===== config.mk =====
export PLATFORM = ihp-sg13g2
export DESIGN_NAME = multicycle_sequencer
export DESIGN_NICKNAME = d
export VERILOG_FILES = /design/src/rtl/riscv_ctrl_pkg.sv /design/src/rtl/ctrl_word_classifier.sv /design/src/rtl/multicycle_sequencer.sv
export SDC_FILE = /design/constraint.sdc
export NUM_CORES = 1
export LEC_CHECK = 0
export BUFFER_PORTS_ARGS = -buffer_cell sg13g2_buf_2
export CAP_MARGIN = 20
export CORE_UTILIZATION = 45
export DETAILED_ROUTE_END_ITERATION = 8
export HOLD_SLACK_MARGIN = 0.08
export MAX_ROUTING_LAYER = Metal4
export PLACE_DENSITY_LB_ADDON = 0.05
export SYNTH_ARGS = -nofsm -noshare
export SYNTH_HDL_FRONTEND = slang
export SYNTH_HIERARCHICAL = 1
export SYNTH_SLANG_ARGS = --single-unit

===== constraint.sdc =====
create_clock -name clk -period 1.8 [get_ports clk]
set_clock_uncertainty 0.05 [all_clocks]
set_input_delay 0.09 -clock clk [delete_from_list [all_inputs] [get_ports clk]]
set_output_delay 0.09 -clock clk [all_outputs]
set_load 0.01 [all_outputs]

===== src/rtl/riscv_ctrl_pkg.sv =====
// rtl/riscv_ctrl_pkg.sv - shared control-word layout, opcodes, FSM state and class enums
package riscv_ctrl_pkg;

    localparam int CB_MEM_TO_REG = 0;
    localparam int CB_REG_WRITE  = 1;
    localparam int CB_MEM_WRITE  = 2;
    localparam int CB_MEM_READ   = 3;
    localparam int CB_PC_SRC     = 4;
    localparam int CB_ALU_SRC    = 5;
    localparam int CB_ALU_OP_LO  = 6;
    localparam int CB_ALU_OP_HI  = 7;

    localparam logic [6:0] OP_R_FORMAT = 7'd51;
    localparam logic [6:0] OP_LOAD     = 7'd3;
    localparam logic [6:0] OP_STORE    = 7'd35;
    localparam logic [6:0] OP_BEQ      = 7'd99;

    typedef enum logic [2:0] {
        ST_FETCH  = 3'd0,
        ST_DECODE = 3'd1,
        ST_EXEC   = 3'd2,
        ST_MEM    = 3'd3,
        ST_WB     = 3'd4
    } state_t;

    typedef enum logic [2:0] {
        CL_NOP    = 3'd0,
        CL_RTYPE  = 3'd1,
        CL_LOAD   = 3'd2,
        CL_STORE  = 3'd3,
        CL_BRANCH = 3'd4
    } instr_class_t;

endpackage


===== src/rtl/ctrl_word_classifier.sv =====
// rtl/ctrl_word_classifier.sv - maps the latched control flags to an instruction class
module ctrl_word_classifier
    import riscv_ctrl_pkg::*;
(
    input  logic [4:0]   flags,
    output instr_class_t cls
);

    always_comb begin
        cls = CL_NOP;
        if (flags[CB_PC_SRC]) begin
            cls = CL_BRANCH;
        end else if (flags[CB_MEM_WRITE]) begin
            cls = CL_STORE;
        end else if (flags[CB_REG_WRITE] && (flags[CB_MEM_TO_REG] || flags[CB_MEM_READ])) begin
            cls = CL_LOAD;
        end else if (flags[CB_REG_WRITE]) begin
            cls = CL_RTYPE;
        end
    end

endmodule


===== src/rtl/multicycle_sequencer.sv =====
// rtl/multicycle_sequencer.sv - FETCH/DECODE/EXEC/MEM/WB sequencer with cycle and retire counters
module multicycle_sequencer
    import riscv_ctrl_pkg::*;
#(
    parameter int CONTROL_LINE = 8,
    parameter int CNT_W        = 32
) (
    input  logic                    clk,
    input  logic                    rst_n,
    input  logic [CONTROL_LINE-1:0] control,
    input  logic                    alu_zero,
    input  logic                    imem_ready,
    input  logic                    dmem_ready,
    output logic                    imem_req,
    output logic                    ir_write,
    output logic                    pc_write,
    output logic                    pc_sel,
    output logic                    dmem_req,
    output logic                    dmem_we,
    output logic [1:0]              alu_op,
    output logic                    alu_src,
    output logic                    rf_we,
    output logic                    wb_sel,
    output logic                    retire,
    output logic [2:0]              state,
    output logic [CNT_W-1:0]        cycle_count,
    output logic [CNT_W-1:0]        instr_count
);

    state_t                  state_q, state_d;
    logic [CONTROL_LINE-1:0] ctrl_q, ctrl_d;
    logic [CNT_W-1:0]        cycle_count_q, cycle_count_d;
    logic [CNT_W-1:0]        instr_count_q, instr_count_d;
    instr_class_t            cls;

    ctrl_word_classifier u_classifier (
        .flags (ctrl_q[CB_PC_SRC:CB_MEM_TO_REG]),
        .cls   (cls)
    );

    always_comb begin
        state_d  = state_q;
        ctrl_d   = ctrl_q;
        imem_req = 1'b0;
        ir_write = 1'b0;
        pc_write = 1'b0;
        pc_sel   = 1'b0;
        dmem_req = 1'b0;
        dmem_we  = 1'b0;
        alu_op   = 2'b00;
        alu_src  = 1'b0;
        rf_we    = 1'b0;
        wb_sel   = 1'b0;
        retire   = 1'b0;
        case (state_q)
            ST_FETCH: begin
                imem_req = 1'b1;
                if (imem_ready) begin
                    ir_write = 1'b1;
                    pc_write = 1'b1;
                    state_d  = ST_DECODE;
                end
            end
            ST_DECODE: begin
                ctrl_d  = control;
                state_d = ST_EXEC;
            end
            ST_EXEC: begin
                alu_op  = ctrl_q[CB_ALU_OP_HI:CB_ALU_OP_LO];
                alu_src = ctrl_q[CB_ALU_SRC];
                case (cls)
                    CL_BRANCH: begin
                        pc_write = alu_zero;
                        pc_sel   = 1'b1;
                        retire   = 1'b1;
                        state_d  = ST_FETCH;
                    end
                    CL_NOP: begin
                        retire  = 1'b1;
                        state_d = ST_FETCH;
                    end
                    CL_RTYPE: state_d = ST_WB;
                    default:  state_d = ST_MEM;
                endcase
            end
            ST_MEM: begin
                alu_op   = ctrl_q[CB_ALU_OP_HI:CB_ALU_OP_LO];
                alu_src  = ctrl_q[CB_ALU_SRC];
                dmem_req = 1'b1;
                dmem_we  = (cls == CL_STORE);
                if (dmem_ready) begin
                    if (cls == CL_STORE) begin
                        retire  = 1'b1;
                        state_d = ST_FETCH;
                    end else begin
                        state_d = ST_WB;
                    end
                end
            end
            ST_WB: begin
                rf_we   = 1'b1;
                wb_sel  = ctrl_q[CB_MEM_TO_REG];
                retire  = 1'b1;
                state_d = ST_FETCH;
            end
            default: state_d = ST_FETCH;
        endcase
        // Reset must silence every strobe in the same cycle, not just from the next edge.
        if (!rst_n) begin
            imem_req = 1'b0;
            ir_write = 1'b0;
            pc_write = 1'b0;
            pc_sel   = 1'b0;
            dmem_req = 1'b0;
            dmem_we  = 1'b0;
            alu_op   = 2'b00;
            alu_src  = 1'b0;
            rf_we    = 1'b0;
            wb_sel   = 1'b0;
            retire   = 1'b0;
        end
        cycle_count_d = cycle_count_q + CNT_W'(1);
        instr_count_d = instr_count_q + (retire ? CNT_W'(1) : CNT_W'(0));
    end

    always_ff @(posedge clk) begin
        if (!rst_n) begin
            state_q       <= ST_FETCH;
            ctrl_q        <= '0;
            cycle_count_q <= '0;
            instr_count_q <= '0;
        end else begin
            state_q       <= state_d;
            ctrl_q        <= ctrl_d;
            cycle_count_q <= cycle_count_d;
            instr_count_q <= instr_count_d;
        end
    end

    assign state       = state_q;
    assign cycle_count = cycle_count_q;
    assign instr_count = instr_count_q;

endmodule


* Word-level counts from Yosys, hierarchy flattened *
Cells that the tools add are included.

cells by class
  eq/ne operators = 9
  bitwise logic cells = 0
  shift operators = 0
  mux-type cells = 38
  multiply operators = 0
  reduce and logical (&&, ||, !) cells = 7
  order comparisons = 0
  divide/modulo/power cells = 0
  add/sub/neg operators = 2

operators with widths
  cell                                                             count
  32-bit by 1-bit adder with 32-bit output                         1
  32-bit by 1-bit adder with 32-bit output, second input constant  1
  1-bit two-way mux                                                26
  3-bit two-way mux                                                6
  3-bit case mux with 4 select lines                               1
  3-bit by 2-bit == test with 1-bit output, second input constant  3
  3-bit by 1-bit == test with 1-bit output, second input constant  2
  3-bit == test, second input constant                             2
  3-bit logical NOT                                                2
  3-bit case mux with 2 select lines                               1
  2-bit two-way mux                                                2
  2-bit != test, second input constant                             2
  2-bit OR reduction                                               2
  1-bit case mux with 3 select lines                               1
  1-bit case mux with 2 select lines                               1
  2-bit AND reduction                                              1
  1-bit logical AND                                                1
  1-bit logical OR                                                 1

storage, ports and cells
  bits in read-only memories = 0
  bits in latches = 0
  register bits = 75
  output and inout port bits = 79
  memories kept = 0
  input port bits = 13
  RAM bits = 0

* Depth between registers and ports, before layout *
Gate-level depths: netlist of the first run.

  word-level depth = 12
  mapped depth = 9
  mapped depth without buffers = 8

* By module *
Netlist of the first run, hierarchy kept.

by module, submodules not included
  module                times used  sequential area each (um^2)  cells each  area an instance (um^2)
  multicycle_sequencer  1           3674.2                       450         7420.9
  ctrl_word_classifier  1           0.0                          7           59.9

* Worst setup path before layout of the first run *
No wires, ideal clock.

  path type = reg2reg
  from = register ctrl_q[0]
  to = register instr_count_q[10] (netlist: instr_count[10])
  setup slack = 319 ps
  path buffers = 2
  cell stages (with the launch flop) = 10
  arrival = 1309 ps
  cells stage by stage = dfrbpq_1 or2_1 o21ai_1 nand3b_1 nor3_2 a22oi_1 buf_4 buf_4 nor3_1 mux2_1

between the ends
  word-level cells in the longest chain between the ends = 12

ends and longest elaborated chain
  what                                                                    line                                                    RTL
  from (decl)                                                             multicycle_sequencer.sv:31                              logic [CONTROL_LINE-1:0] ctrl_q, ctrl_d;
  from (signal assigned)                                                  multicycle_sequencer.sv:134                             ctrl_q <= ctrl_d;
  1-bit logical OR (*)                                                    ctrl_word_classifier.sv:15                              end else if (flags[CB_REG_WRITE] && (flags[CB_MEM_TO_REG] || flags[CB_MEM_READ])) begin
  1-bit logical AND (*)                                                   ctrl_word_classifier.sv:15
  3-bit two-way mux (*)                                                   ctrl_word_classifier.sv:15
  3-bit two-way mux (*)                                                   ctrl_word_classifier.sv:13                              end else if (flags[CB_MEM_WRITE]) begin
  3-bit two-way mux (*)                                                   ctrl_word_classifier.sv:11                              if (flags[CB_PC_SRC]) begin
  named net cls[0]                                                        multicycle_sequencer.sv:34                              instr_class_t cls;
  3-bit by 2-bit == test with 1-bit output, or another cell as far along  multicycle_sequencer.sv:92                              if (cls == CL_STORE) begin
  1-bit two-way mux or 2-bit OR reduction (tied branches)                 -
  1-bit two-way mux (on tied branches)                                    multicycle_sequencer.sv:91, multicycle_sequencer.sv:71
  1-bit case mux with 3 select lines (*)                                  multicycle_sequencer.sv:55                              case (state_q)
  1-bit two-way mux (*)                                                   multicycle_sequencer.sv:109                             if (!rst_n) begin
  1-bit two-way mux (*)                                                   multicycle_sequencer.sv:123                             instr_count_d = instr_count_q + (retire ? CNT_W'(1) : CNT_W'(0));
  32-bit by 1-bit adder with 32-bit output (*)                            multicycle_sequencer.sv:123
  to (signal assigned)                                                    multicycle_sequencer.sv:136                             instr_count_q <= instr_count_d;
  to (decl)                                                               multicycle_sequencer.sv:33                              logic [CNT_W-1:0] instr_count_q, instr_count_d;

The timed path passes the listed nets; every way through them passes the cells marked *.
A chain may end at the register's enable or synchronous reset.

* Worst setup path after layout of the first run *
  from = register ctrl_q[4]
  to = register instr_count_q[25] (netlist: instr_count[25])

between the ends
  word-level cells in the longest chain between the ends = 8

ends and longest elaborated chain
  what                                                                    line
  3-bit two-way mux (*)                                                   ctrl_word_classifier.sv:11
  named net cls[0]                                                        multicycle_sequencer.sv:34
  3-bit by 2-bit == test with 1-bit output, or another cell as far along  multicycle_sequencer.sv:92
  1-bit two-way mux or 2-bit OR reduction (tied branches)                 -
  1-bit two-way mux (on tied branches)                                    multicycle_sequencer.sv:91, multicycle_sequencer.sv:71
  1-bit case mux with 3 select lines (*)                                  multicycle_sequencer.sv:55
  1-bit two-way mux (*)                                                   multicycle_sequencer.sv:109
  1-bit two-way mux (*)                                                   multicycle_sequencer.sv:123
  32-bit by 1-bit adder with 32-bit output (*)                            multicycle_sequencer.sv:123

Marked as above.

==> impl_metrics.env, run 1 <==
export IMPL_startpoint_type="flip-flop"
export IMPL_clockBufferDepth=2
export IMPL_cts_inserted_buffers=17
export IMPL_area_growth_pct=26.5
export IMPL_cpPeakStageDelay_ns=0.22
export IMPL_slew_headroom=0.871
export IMPL_synth_warning_count=4
export IMPL_synth_distinct_cells=32
export IMPL_synth_top_area_frac=0.491
export IMPL_drv_fanout=1
export IMPL_io_buffers=91
export IMPL_path_delay_family="simple AND/OR/NAND/NOR gates"
export IMPL_row_count=33
export IMPL_clkPwrFrac=0.316
export IMPL_grt_start_max_net_pins=17
export IMPL_post_route_drc_count=0
export IMPL_synth_seq_cells=75
export IMPL_synth_area_sq_mm=0.00748
export IMPL_grtUsagemetal4=0
export IMPL_nFillCells=909
export IMPL_n_antenna_cell=0
export IMPL_fmax_mhz=597
export IMPL_cp_buffers_inverters=2
export IMPL_violations="max-fanout violations"
export IMPL_antenna_found_initial=0
export IMPL_cts_sinks=75
export IMPL_min_path_cells=4
export IMPL_ant_nets=0
export IMPL_drtIter0Drc=173
export IMPL_netSwitchingFraction=0.154
export IMPL_r2r_cells=9
export IMPL_p_comb_frac=0.042
export IMPL_maxCapViolCount=0
export IMPL_drv_slew=0
export IMPL_path_class="reg -> reg"
export IMPL_crit_fanout=6
export IMPL_yosys_area_top_type="dfrbpq_1"
export IMPL_core_area_sq_mm=0.0160
export IMPL_grtUsagemetal3=0.124
export IMPL_drive_gt1_frac=0.192
export IMPL_ir_worst_vdd_v=0.00450
export IMPL_drt_pass1_iter_count=4
export IMPL_initial_core_util=0.466
export IMPL_rsz0062_at_grt="true"
export IMPL_slowest_stage="dfrbpq_1"
export IMPL_cts_root_buffer="buf_4"
export IMPL_tightest_slew_ns=0.324
export IMPL_min_period_ns=1.67
export IMPL_post_drt_wl_per_cell_um=21.3
export IMPL_setup_violations=0
export IMPL_clock_latency_ns=0.33
export IMPL_power_leakage_nw=447
export IMPL_hpwl_mm=11.0
export IMPL_taps=0
export IMPL_cts_tree="done"
export IMPL_grt_first_pass_wirelength_mm=23.0
export IMPL_fin_tns_setup_ns=0
export IMPL_p_int_w=0.00302
export IMPL_io_pins=92
export IMPL_via_per_inst=5.25
export IMPL_die_w_um=164
export IMPL_vias=3467
export IMPL_path_cells="nand2b_1 > o21ai_1 > buf_1 > or2_1 > o21ai_1 > a22oi_1 > buf_1 > nor4_1 > mux2_1"
export IMPL_outcome="finished, violations left"
export IMPL_die_area_sq_mm=0.0269
export IMPL_power_density_mw_per_mm2=377
export IMPL_clk_pin_slew_ns=0.03
export IMPL_busiest_layer="Metal2"
export IMPL_worstPathArrival_ns=1.84
export IMPL_gr_total_overflow=0
export IMPL_fin_nets=670
export IMPL_htree_levels=4
export IMPL_grt_use_total=0.102
export IMPL_drt_wl_total_mm=14.1
export IMPL_synth_area_per_cell_sq_um=16.4
export IMPL_grtUsagemetal2=0.176
export IMPL_required_ns=1.96
export IMPL_power_frac_seq=0.643
export IMPL_hold_path_class="in -> reg"
export IMPL_syn_inst=457
export IMPL_place_gp_congestion=0.686
export IMPL_yosysSeqAreaShare=0.491
export IMPL_die_h_um=164
export IMPL_switchingPower_w=0.000549
export IMPL_hold_viol=0
export IMPL_min_period_over_period=0.930
export IMPL_grt_pass1_vias=3762
export IMPL_ys_top_cells_by_area="dfrbpq_1 (49%), nor2_1 (6.9%), mux2_1 (5.6%)"
export IMPL_final_util=0.590
export IMPL_crit_cells=9
export IMPL_crit_path_end_kind="flip-flop"
-- cells in the mapped netlist, drive strengths merged --
cell	count
nand3b	3
nand2	33
a21o	1
xor2	12
dfrbpq	75
inv	24
and4	5
or3	8
and3	5
buf	28
a21oi	18
a22oi	1
tiehi	1
nor2b	1
and2	25
nor3	25
nor2	71
or4	1
a221oi	1
nand2b	4
nand4	14
o21ai	13
mux2	23
or2	3
xnor2	20
nand3	24
nor4	18
-- flip-flops by register name, summed over array words and instances, names as in the netlist --
register,count
cycle_count,32
state,3
ctrl_q,8
instr_count,32
-- kinds of logic after synthesis --
family	Yosys count	share of synthesized area
compound gates	34	0.0427
mux	23	0.0558
flops	75	0.491
xor+xnor	32	0.0621
simple gates	240	0.295
other cells	1	0.000970
buf+inv	52	0.0526
-- layout make-up --
class / instances / area (sq um) / share of cell area
Multi-Input combinational cell: 329 / 3430 / 0.362
Clock inverter: 5 / 27.2 / 0.00288
Tie cell: 75 / 544 / 0.0575
Sequential cell: 75 / 3670 / 0.388
Inverter: 24 / 132 / 0.0140
Timing Repair Buffer: 135 / 1260 / 0.134
Clock buffer: 17 / 392 / 0.0414
-- worst paths after layout --
check / startpoint / to / slack, ns
setup reg to reg: ctrl_q[4]$_SDFFE_PN0P_ / instr_count[25]$_SDFF_PN0_ / 0.13
setup / recovery: ctrl_q[4]$_SDFFE_PN0P_ / instr_count[25]$_SDFF_PN0_ / 0.13
hold / removal: rst_n / instr_count[21]$_SDFF_PN0_ / 0.15
hold reg to reg: ctrl_q[5]$_SDFFE_PN0P_ / ctrl_q[5]$_SDFFE_PN0P_ / 0.25
-- power groups by stage --
stage	clock (W)	sequential, W	combinational, W
floorplan	0	0.00231	0.0000865
global placement	0	0.00231	0.000129
detailed placement	0	0.00231	0.000131
CTS	0.00116	0.00229	0.000147
global route	0.00123	0.00229	0.000169
finish	0.00112	0.00229	0.000149
-- worst reg2reg max path, stage by stage, from the launching register on --
cell and delay, ns:
dfrbpq_1 0.22, nand2b_1 0.11, o21ai_1 0.10, buf_1 0.10, or2_1 0.12, o21ai_1 0.15, a22oi_1 0.13, buf_1 0.18
nor4_1 0.20, mux2_1 0.20
-- metrics by stage --
step | hold WS, ns | total power, W | cells | setup WS (ns) | area [sq um]
2_1_floorplan | 0.149 | 0.00240 | 531 | 0.319 | 8020
3_3_place_gp | 0.218 | 0.00244 | 626 | 0.197 | 8820
3_5_place_dp | 0.219 | 0.00245 | 626 | 0.136 | 8820
4_1_cts | 0.139 | 0.00359 | 659 | 0.0325 | 9420
5_1_grt | 0.144 | 0.00369 | 660 | -0.00762 | 9460
6_report | 0.150 | 0.00356 | 660 | 0.126 | 9460
-- timing repair --
item | 4_1_cts | 5_1_grt
hold buffers | 11 | 0
setup buffers | 0 | 1
endpoints found under the hold margin | 11 | 0
endpoints found under the setup margin | 0 | 8
gates resized for setup | 0 | 6
-- cells in the final DEF (no fill, tap or decap), types with 16 or more instances in the layout --
cell type	n
a21oi_1	17
and2_1	25
buf_1	28
buf_2	94
buf_8	16
dfrbpq_1	75
inv_1	28
mux2_1	23
nand2_1	33
nand3_1	24
nor2_1	71
nor4_1	17
tiehi	75
xnor2_1	20
-- metal layers --
layer | up-vias | part of all wire | wire (um)
Metal1 | 1932 | - | -
Metal2 | 1503 | 0.53 | 7510
Metal3 | 32 | 0.46 | 6420
Metal4 | 0 | 0.010 | 141
Metal5 | - | 0 | 0
Power figures use the tool's default switching activity.
==> run 2: changes to the inputs <==
SKIP_LAST_GASP = 1   (was default)
SYNTH_HIERARCHICAL = default   (was 1)
==> run 2 against run 1 <==
Net effect: the run still ends with max-fanout violations unresolved; worst hold slack improved by 0.10 ns; via count fell by 3.7%; clock power barely moved; critical path type unchanged; largest power group unchanged; highest routed layer unchanged.
==> impl_metrics.env, run 2 <==
export IMPL_outcome="finished, violations left"
export IMPL_violations="max-fanout violations"
export IMPL_die_area_sq_mm=0.0263
export IMPL_rr_endpoint="instr_count[22]$_SDFF_PN0_"
export IMPL_setup_violations=0
export IMPL_grt_first_pass_wirelength_mm=21.9
export IMPL_min_period_over_period=0.893
export IMPL_cts_root_buffer="buf_4"
export IMPL_cts_resized=0
export IMPL_die_w_um=162
export IMPL_synth_mux_area_frac=0.0249
export IMPL_row_count=33
export IMPL_synth_distinct_cells=32
export IMPL_synth_top_area_frac=0.505
export IMPL_drv_slew=0
export IMPL_cts_inserted_buffers=17
export IMPL_worstPathArrival_ns=1.77
export IMPL_rsz0062_at_grt="false"
export IMPL_worstReg2RegStart="state[2]$_SDFFE_PN0P_"
export IMPL_yosysSeqAreaShare=0.505
export IMPL_vias=3340
export IMPL_synth_warning_count=1
export IMPL_synth_area_sq_mm=0.00727
export IMPL_cts_sinks=75
export IMPL_synth_compound_area_frac=0.0693
export IMPL_hpwl_mm=10.3
export IMPL_hold_viol=0
export IMPL_drive_gt1_frac=0.190
export IMPL_synth_comb_area_leader="simple AND/OR/NAND/NOR gates"
export IMPL_clk_pin_slew_ns=0.03
export IMPL_die_h_um=162
export IMPL_hold_end="ctrl_q[6]$_SDFFE_PN0P_"
export IMPL_clock_latency_ns=0.33
export IMPL_final_util=0.582
export IMPL_min_period_ns=1.61
export IMPL_area_growth_pct=26.4
export IMPL_gr_total_overflow=0
export IMPL_r2r_slack_ns=0.19
export IMPL_synth_xor_area_share=0.0718
export IMPL_synth_area_per_cell_sq_um=16.8
export IMPL_hp_start="control[6]"
export IMPL_io_buffers=91
export IMPL_drv_fanout=1
export IMPL_via_per_inst=5.28
export IMPL_synth_seq_cells=75
export IMPL_clockBufferDepth=2
export IMPL_power_density_mw_per_mm2=384
export IMPL_place_gp_congestion=0.627
export IMPL_fin_nets=642
export IMPL_ant_nets=0
export IMPL_final_cell_mix="buf_2 (93), dfrbpq_1 (75), tiehi (75), nor2_1 (60), a21oi_1 (29)"
export IMPL_post_drt_wl_per_cell_um=21.2
export IMPL_ir_worst_vdd_v=0.00705
export IMPL_io_pins=92
export IMPL_cts_tree="done"
export IMPL_startpoint_type="flip-flop"
export IMPL_power_leakage_nw=453
export IMPL_drt_wl_total_mm=13.4
export IMPL_fin_tns_setup_ns=0
export IMPL_netlist_top_cells_count="dfrbpq_1 (75), nor2_1 (60), a21oi_1 (29), nand2_1 (25), o21ai_1 (25)"
export IMPL_multi_input_area_sq_mm=0.00324
export IMPL_nFillCells=888
export IMPL_n_antenna_cell=0
export IMPL_yosys_most_used_dff="dfrbpq_1"
export IMPL_initial_core_util=0.460
export IMPL_post_route_drc_count=0
export IMPL_grt_use_total=0.0995
export IMPL_core_area_sq_mm=0.0158
export IMPL_hold_path_class="in -> reg"
export IMPL_maxCapViolCount=0
export IMPL_grt_start_max_net_pins=17
export IMPL_fmax_mhz=622
export IMPL_syn_inst=434
export IMPL_crit_path_end_kind="flip-flop"
export IMPL_path_class="reg -> reg"
export IMPL_r2r_cells=6
export IMPL_antenna_found_initial=0
export IMPL_drtIter0Drc=116
export IMPL_final_common_cell="buf_2"
export IMPL_tightest_slew_ns=0.367
export IMPL_synth_most_common_cell="dfrbpq_1"
export IMPL_required_ns=1.97
export IMPL_ys_top_cells_by_area="dfrbpq_1 (51%), nor2_1 (6.0%), xnor2_1 (3.8%)"
export IMPL_taps=0
export IMPL_slew_headroom=0.854
export IMPL_yosys_area_top_type="dfrbpq_1"
export IMPL_synthSimpleGateAreaFrac=0.280
export IMPL_crit_fanout=6
export IMPL_layout_area_seq_sq_mm=0.00367
export IMPL_htree_levels=4
export IMPL_grt_pass1_vias=3412
export IMPL_min_path_cells=4
export IMPL_drt_pass1_iter_count=4
==> run 2: worst max-delay path by stage <==
stage | from | depth (start not counted) | endpoint | slack [ns]
3_3_place_gp | state[2]$_SDFFE_PN0P_ | 6 | instr_count[24]$_SDFF_PN0_ | 0.25
5_1_grt | state[2]$_SDFFE_PN0P_ | 6 | instr_count[23]$_SDFF_PN0_ | 0.04
4_1_cts | state[2]$_SDFFE_PN0P_ | 6 | retire | 0.19
6_report | state[2]$_SDFFE_PN0P_ | 6 | instr_count[22]$_SDFF_PN0_ | 0.19
2_1_floorplan | cycle_count[0]$_SDFF_PN0_ | 9 | cycle_count[24]$_SDFF_PN0_ | 0.49
3_5_place_dp | state[2]$_SDFFE_PN0P_ | 6 | instr_count[23]$_SDFF_PN0_ | 0.22
==> run 2: metal layers <==
metal / GRT usage / wire length (um) / vias up / part of all wire
Metal5: - / 0 / - / 0
Metal1: - / - / 1862 / -
Metal3: 0.109 / 5810 / 35 / 0.43
Metal2: 0.186 / 7410 / 1443 / 0.55
Metal4: 0 / 157 / 0 / 0.012
==> run 2: power breakdown <==
| group | total [W] | switching, W | internal, W |
|---|---|---|---|
| Sequential | 0.00229 | 0.0000112 | 0.00227 |
| Clock | 0.00112 | 0.000443 | 0.000678 |
| Combinational | 0.000122 | 0.0000713 | 0.0000503 |
| Total | 0.00353 | 0.000526 | 0.00300 |
==> run 2: worst max-delay path, stage by stage (launching register included) <==
cell	delay, ns
dfrbpq_1	0.21
nand3b_1	0.19
a221oi_1	0.30
o21ai_1	0.26
buf_4	0.15
nor4_2	0.15
mux2_1	0.19
==> run 2: final cells by class <==
class,count,share of cell area
sequential,75,0.400
multi-input combinational,315,0.353
timing repair buffer,128,0.133
tie,75,0.0592
clock buffer,17,0.0426
inverter,17,0.0101
clock inverter,5,0.00296
==> run 2: per-stage QoR <==
stage | total power (W) | std cells | hold slack (ns) | setup WS, ns | cell area [sq um]
2_1_floorplan | 0.00238 | 508 | 0.146 | 0.486 | 7810
3_3_place_gp | 0.00241 | 598 | 0.216 | 0.253 | 8580
3_5_place_dp | 0.00242 | 598 | 0.218 | 0.220 | 8580
4_1_cts | 0.00356 | 632 | 0.239 | 0.193 | 9200
5_1_grt | 0.00366 | 632 | 0.241 | 0.0404 | 9200
6_report | 0.00353 | 632 | 0.254 | 0.193 | 9200
==> run 2: kinds of logic after synthesis <==
group | count (synthesis)
AND/OR/NAND/NOR | 214
flip-flops | 75
AO/OA/AOI/OAI | 55
buffers and inverters | 43
XOR/XNOR | 36
multiplexers | 10
other | 1
==> run 2: what timing repair did <==
item / CTS / global route
setup buffers: 0 / 0
hold buffers: 12 / 0
hold endpoints to repair: 15 / 0
==> run 3: changes to the inputs <==
CELL_PAD_IN_SITES_DETAIL_PLACEMENT = 0   (was default)
CELL_PAD_IN_SITES_GLOBAL_PLACEMENT = 1   (was default)
clock period = 1.9 ns   (was 1.8 ns; I/O delays follow)
==> run 3 against run 2 <==
Net effect: the run still ends with max-fanout violations unresolved; via count up 0.57%; largest power group unchanged; sequential power down 5%; power down 5.2%; non-clock buffer count up 1; critical endpoint is now instr_count[30]$_SDFF_PN0_; sequential share of layout area about the same; first-iteration DRC count up 18%; register-to-register slack better by 0.11 ns; critical path depth unchanged; worst setup slack better by 0.11 ns; design area down 0.12%; flip-flop and latch count unchanged; clock-buffer cell count unchanged.
==> impl_metrics.env, run 3 (synthesis results as in run 2) <==
export IMPL_metal2Wirelength_mm=7.73
export IMPL_outcome="finished, violations left"
export IMPL_tightest_slew_ns=0.412
export IMPL_die_area_sq_mm=0.0263
export IMPL_die_w_um=162
export IMPL_initial_core_util=0.460
export IMPL_antenna_found_initial=0
export IMPL_cts_inserted_buffers=17
export IMPL_clock_latency_ns=0.34
export IMPL_hold_viol=0
export IMPL_final_common_cell="buf_2"
export IMPL_cts_resized=0
export IMPL_io_pins=92
export IMPL_slew_headroom=0.836
export IMPL_fin_tns_setup_ns=0
export IMPL_final_cell_mix="buf_2 (91), dfrbpq_1 (75), tiehi (75), nor2_1 (60), a21oi_1 (29)"
export IMPL_gr_total_overflow=0
export IMPL_dp_cells=599
export IMPL_instances_no_fill=633
export IMPL_worstPathArrival_ns=1.77
export IMPL_row_count=33
export IMPL_hold_buffers=12
export IMPL_place_gp_congestion=0.619
export IMPL_crit_path_end_kind="flip-flop"
export IMPL_htree_levels=4
export IMPL_fin_nets=643
export IMPL_grt_start_max_net_pins=17
export IMPL_vias=3359
export IMPL_clockBufferDepth=2
export IMPL_cts_sinks=75
export IMPL_rsz0062_at_grt="false"
export IMPL_highest_layer="Metal4"
export IMPL_drv_fanout=1
export IMPL_n_antenna_cell=0
export IMPL_dr_wl_metal4_um=131
export IMPL_post_cts_setup_buffers=0
export IMPL_ir_worst_vdd_v=0.00583
export IMPL_final_util=0.581
export IMPL_drv_slew=0
export IMPL_required_ns=2.07
export IMPL_min_period_over_period=0.840
export IMPL_min_period_ns=1.60
export IMPL_taps=0
export IMPL_violations="max-fanout violations"
export IMPL_startpoint_type="flip-flop"
export IMPL_via_per_inst=5.31
export IMPL_ant_nets=0
export IMPL_grt_pass1_vias=3495
export IMPL_grt_use_total=0.102
export IMPL_power_leakage_nw=453
export IMPL_route_metal3_wl_mm=5.75
export IMPL_place_ws_ns=0.304
export IMPL_setup_violations=0
export IMPL_io_buffers=91
export IMPL_cts_root_buffer="buf_4"
export IMPL_drt_pass1_iter_count=4
export IMPL_crit_fanout=8
export IMPL_drtIter0Drc=137
export IMPL_grt_first_pass_wirelength_mm=22.4
export IMPL_path_class="reg -> reg"
export IMPL_post_route_drc_count=0
export IMPL_post_drt_wl_per_cell_um=21.5
export IMPL_hpwl_mm=10.5
export IMPL_area_growth_pct=26.3
export IMPL_layout_setup_ws_ns=0.303
export IMPL_drt_wl_total_mm=13.6
export IMPL_hold_path_class="reg -> reg"
export IMPL_drive_gt1_frac=0.183
export IMPL_cts_tree="done"
export IMPL_die_h_um=162
export IMPL_power_density_mw_per_mm2=364
export IMPL_core_area_sq_mm=0.0158
export IMPL_fmax_mhz=626
export IMPL_maxCapViolCount=0
export IMPL_clk_pin_slew_ns=0.03
run 3: changes by cell type in the layout (fill, tap and decap cells not counted), sizes merged:
cell / before / now
buf: 133 / 134
run 3: per-stage QoR:
| step | power, W | hold slack [ns] | area, sq um |
|---|---|---|---|
| 2_1_floorplan | 0.00225 | 0.151 | 7810 |
| 3_3_place_gp | 0.00229 | 0.218 | 8570 |
| 3_5_place_dp | 0.00229 | 0.224 | 8570 |
| 4_1_cts | 0.00338 | 0.247 | 9180 |
| 5_1_grt | 0.00346 | 0.252 | 9180 |
| 6_report | 0.00335 | 0.258 | 9180 |
run 3: critical path, stage by stage (launching register included):
cell and delay [ns]:
dfrbpq_1 0.23, nand4_1 0.25, nor4_2 0.20, o21ai_1 0.27, buf_1 0.16, nor3_1 0.14, mux2_1 0.19
run 3: per-layer routing:
layer	up-vias	GRT usage
Metal5	-	-
Metal1	1859	-
Metal3	33	0.111
Metal4	0	0
Metal2	1467	0.192
run 3: worst paths after layout:
path / slack, ns / start / cells past startpoint / end
worst min-delay path: 0.26 / ctrl_q[7]$_SDFFE_PN0P_ / 2 / ctrl_q[7]$_SDFFE_PN0P_
worst min register to register: 0.26 / ctrl_q[7]$_SDFFE_PN0P_ / 2 / ctrl_q[7]$_SDFFE_PN0P_
worst max-delay path: 0.30 / instr_count[9]$_SDFF_PN0_ / 6 / instr_count[30]$_SDFF_PN0_
worst max register to register: 0.30 / instr_count[9]$_SDFF_PN0_ / 6 / instr_count[30]$_SDFF_PN0_
run 3: report_power, final:
part | total [W] | internal [W] | switching [W]
registers | 0.00217 | 0.00215 | 0.0000102
logic | 0.000116 | 0.0000474 | 0.0000683
clock network | 0.00107 | 0.000642 | 0.000423
run 3: final cells by class:
| type | instances | area [sq um] |
|---|---|---|
| clock buffers | 17 | 392 |
| multi-input cells | 315 | 3240 |
| fillers | 884 | 6620 |
| inverters | 17 | 92.5 |
| tie cells | 75 | 544 |
| repair buffers | 129 | 1210 |
| flip-flops and latches | 75 | 3670 |
| clock inverters | 5 | 27.2 |
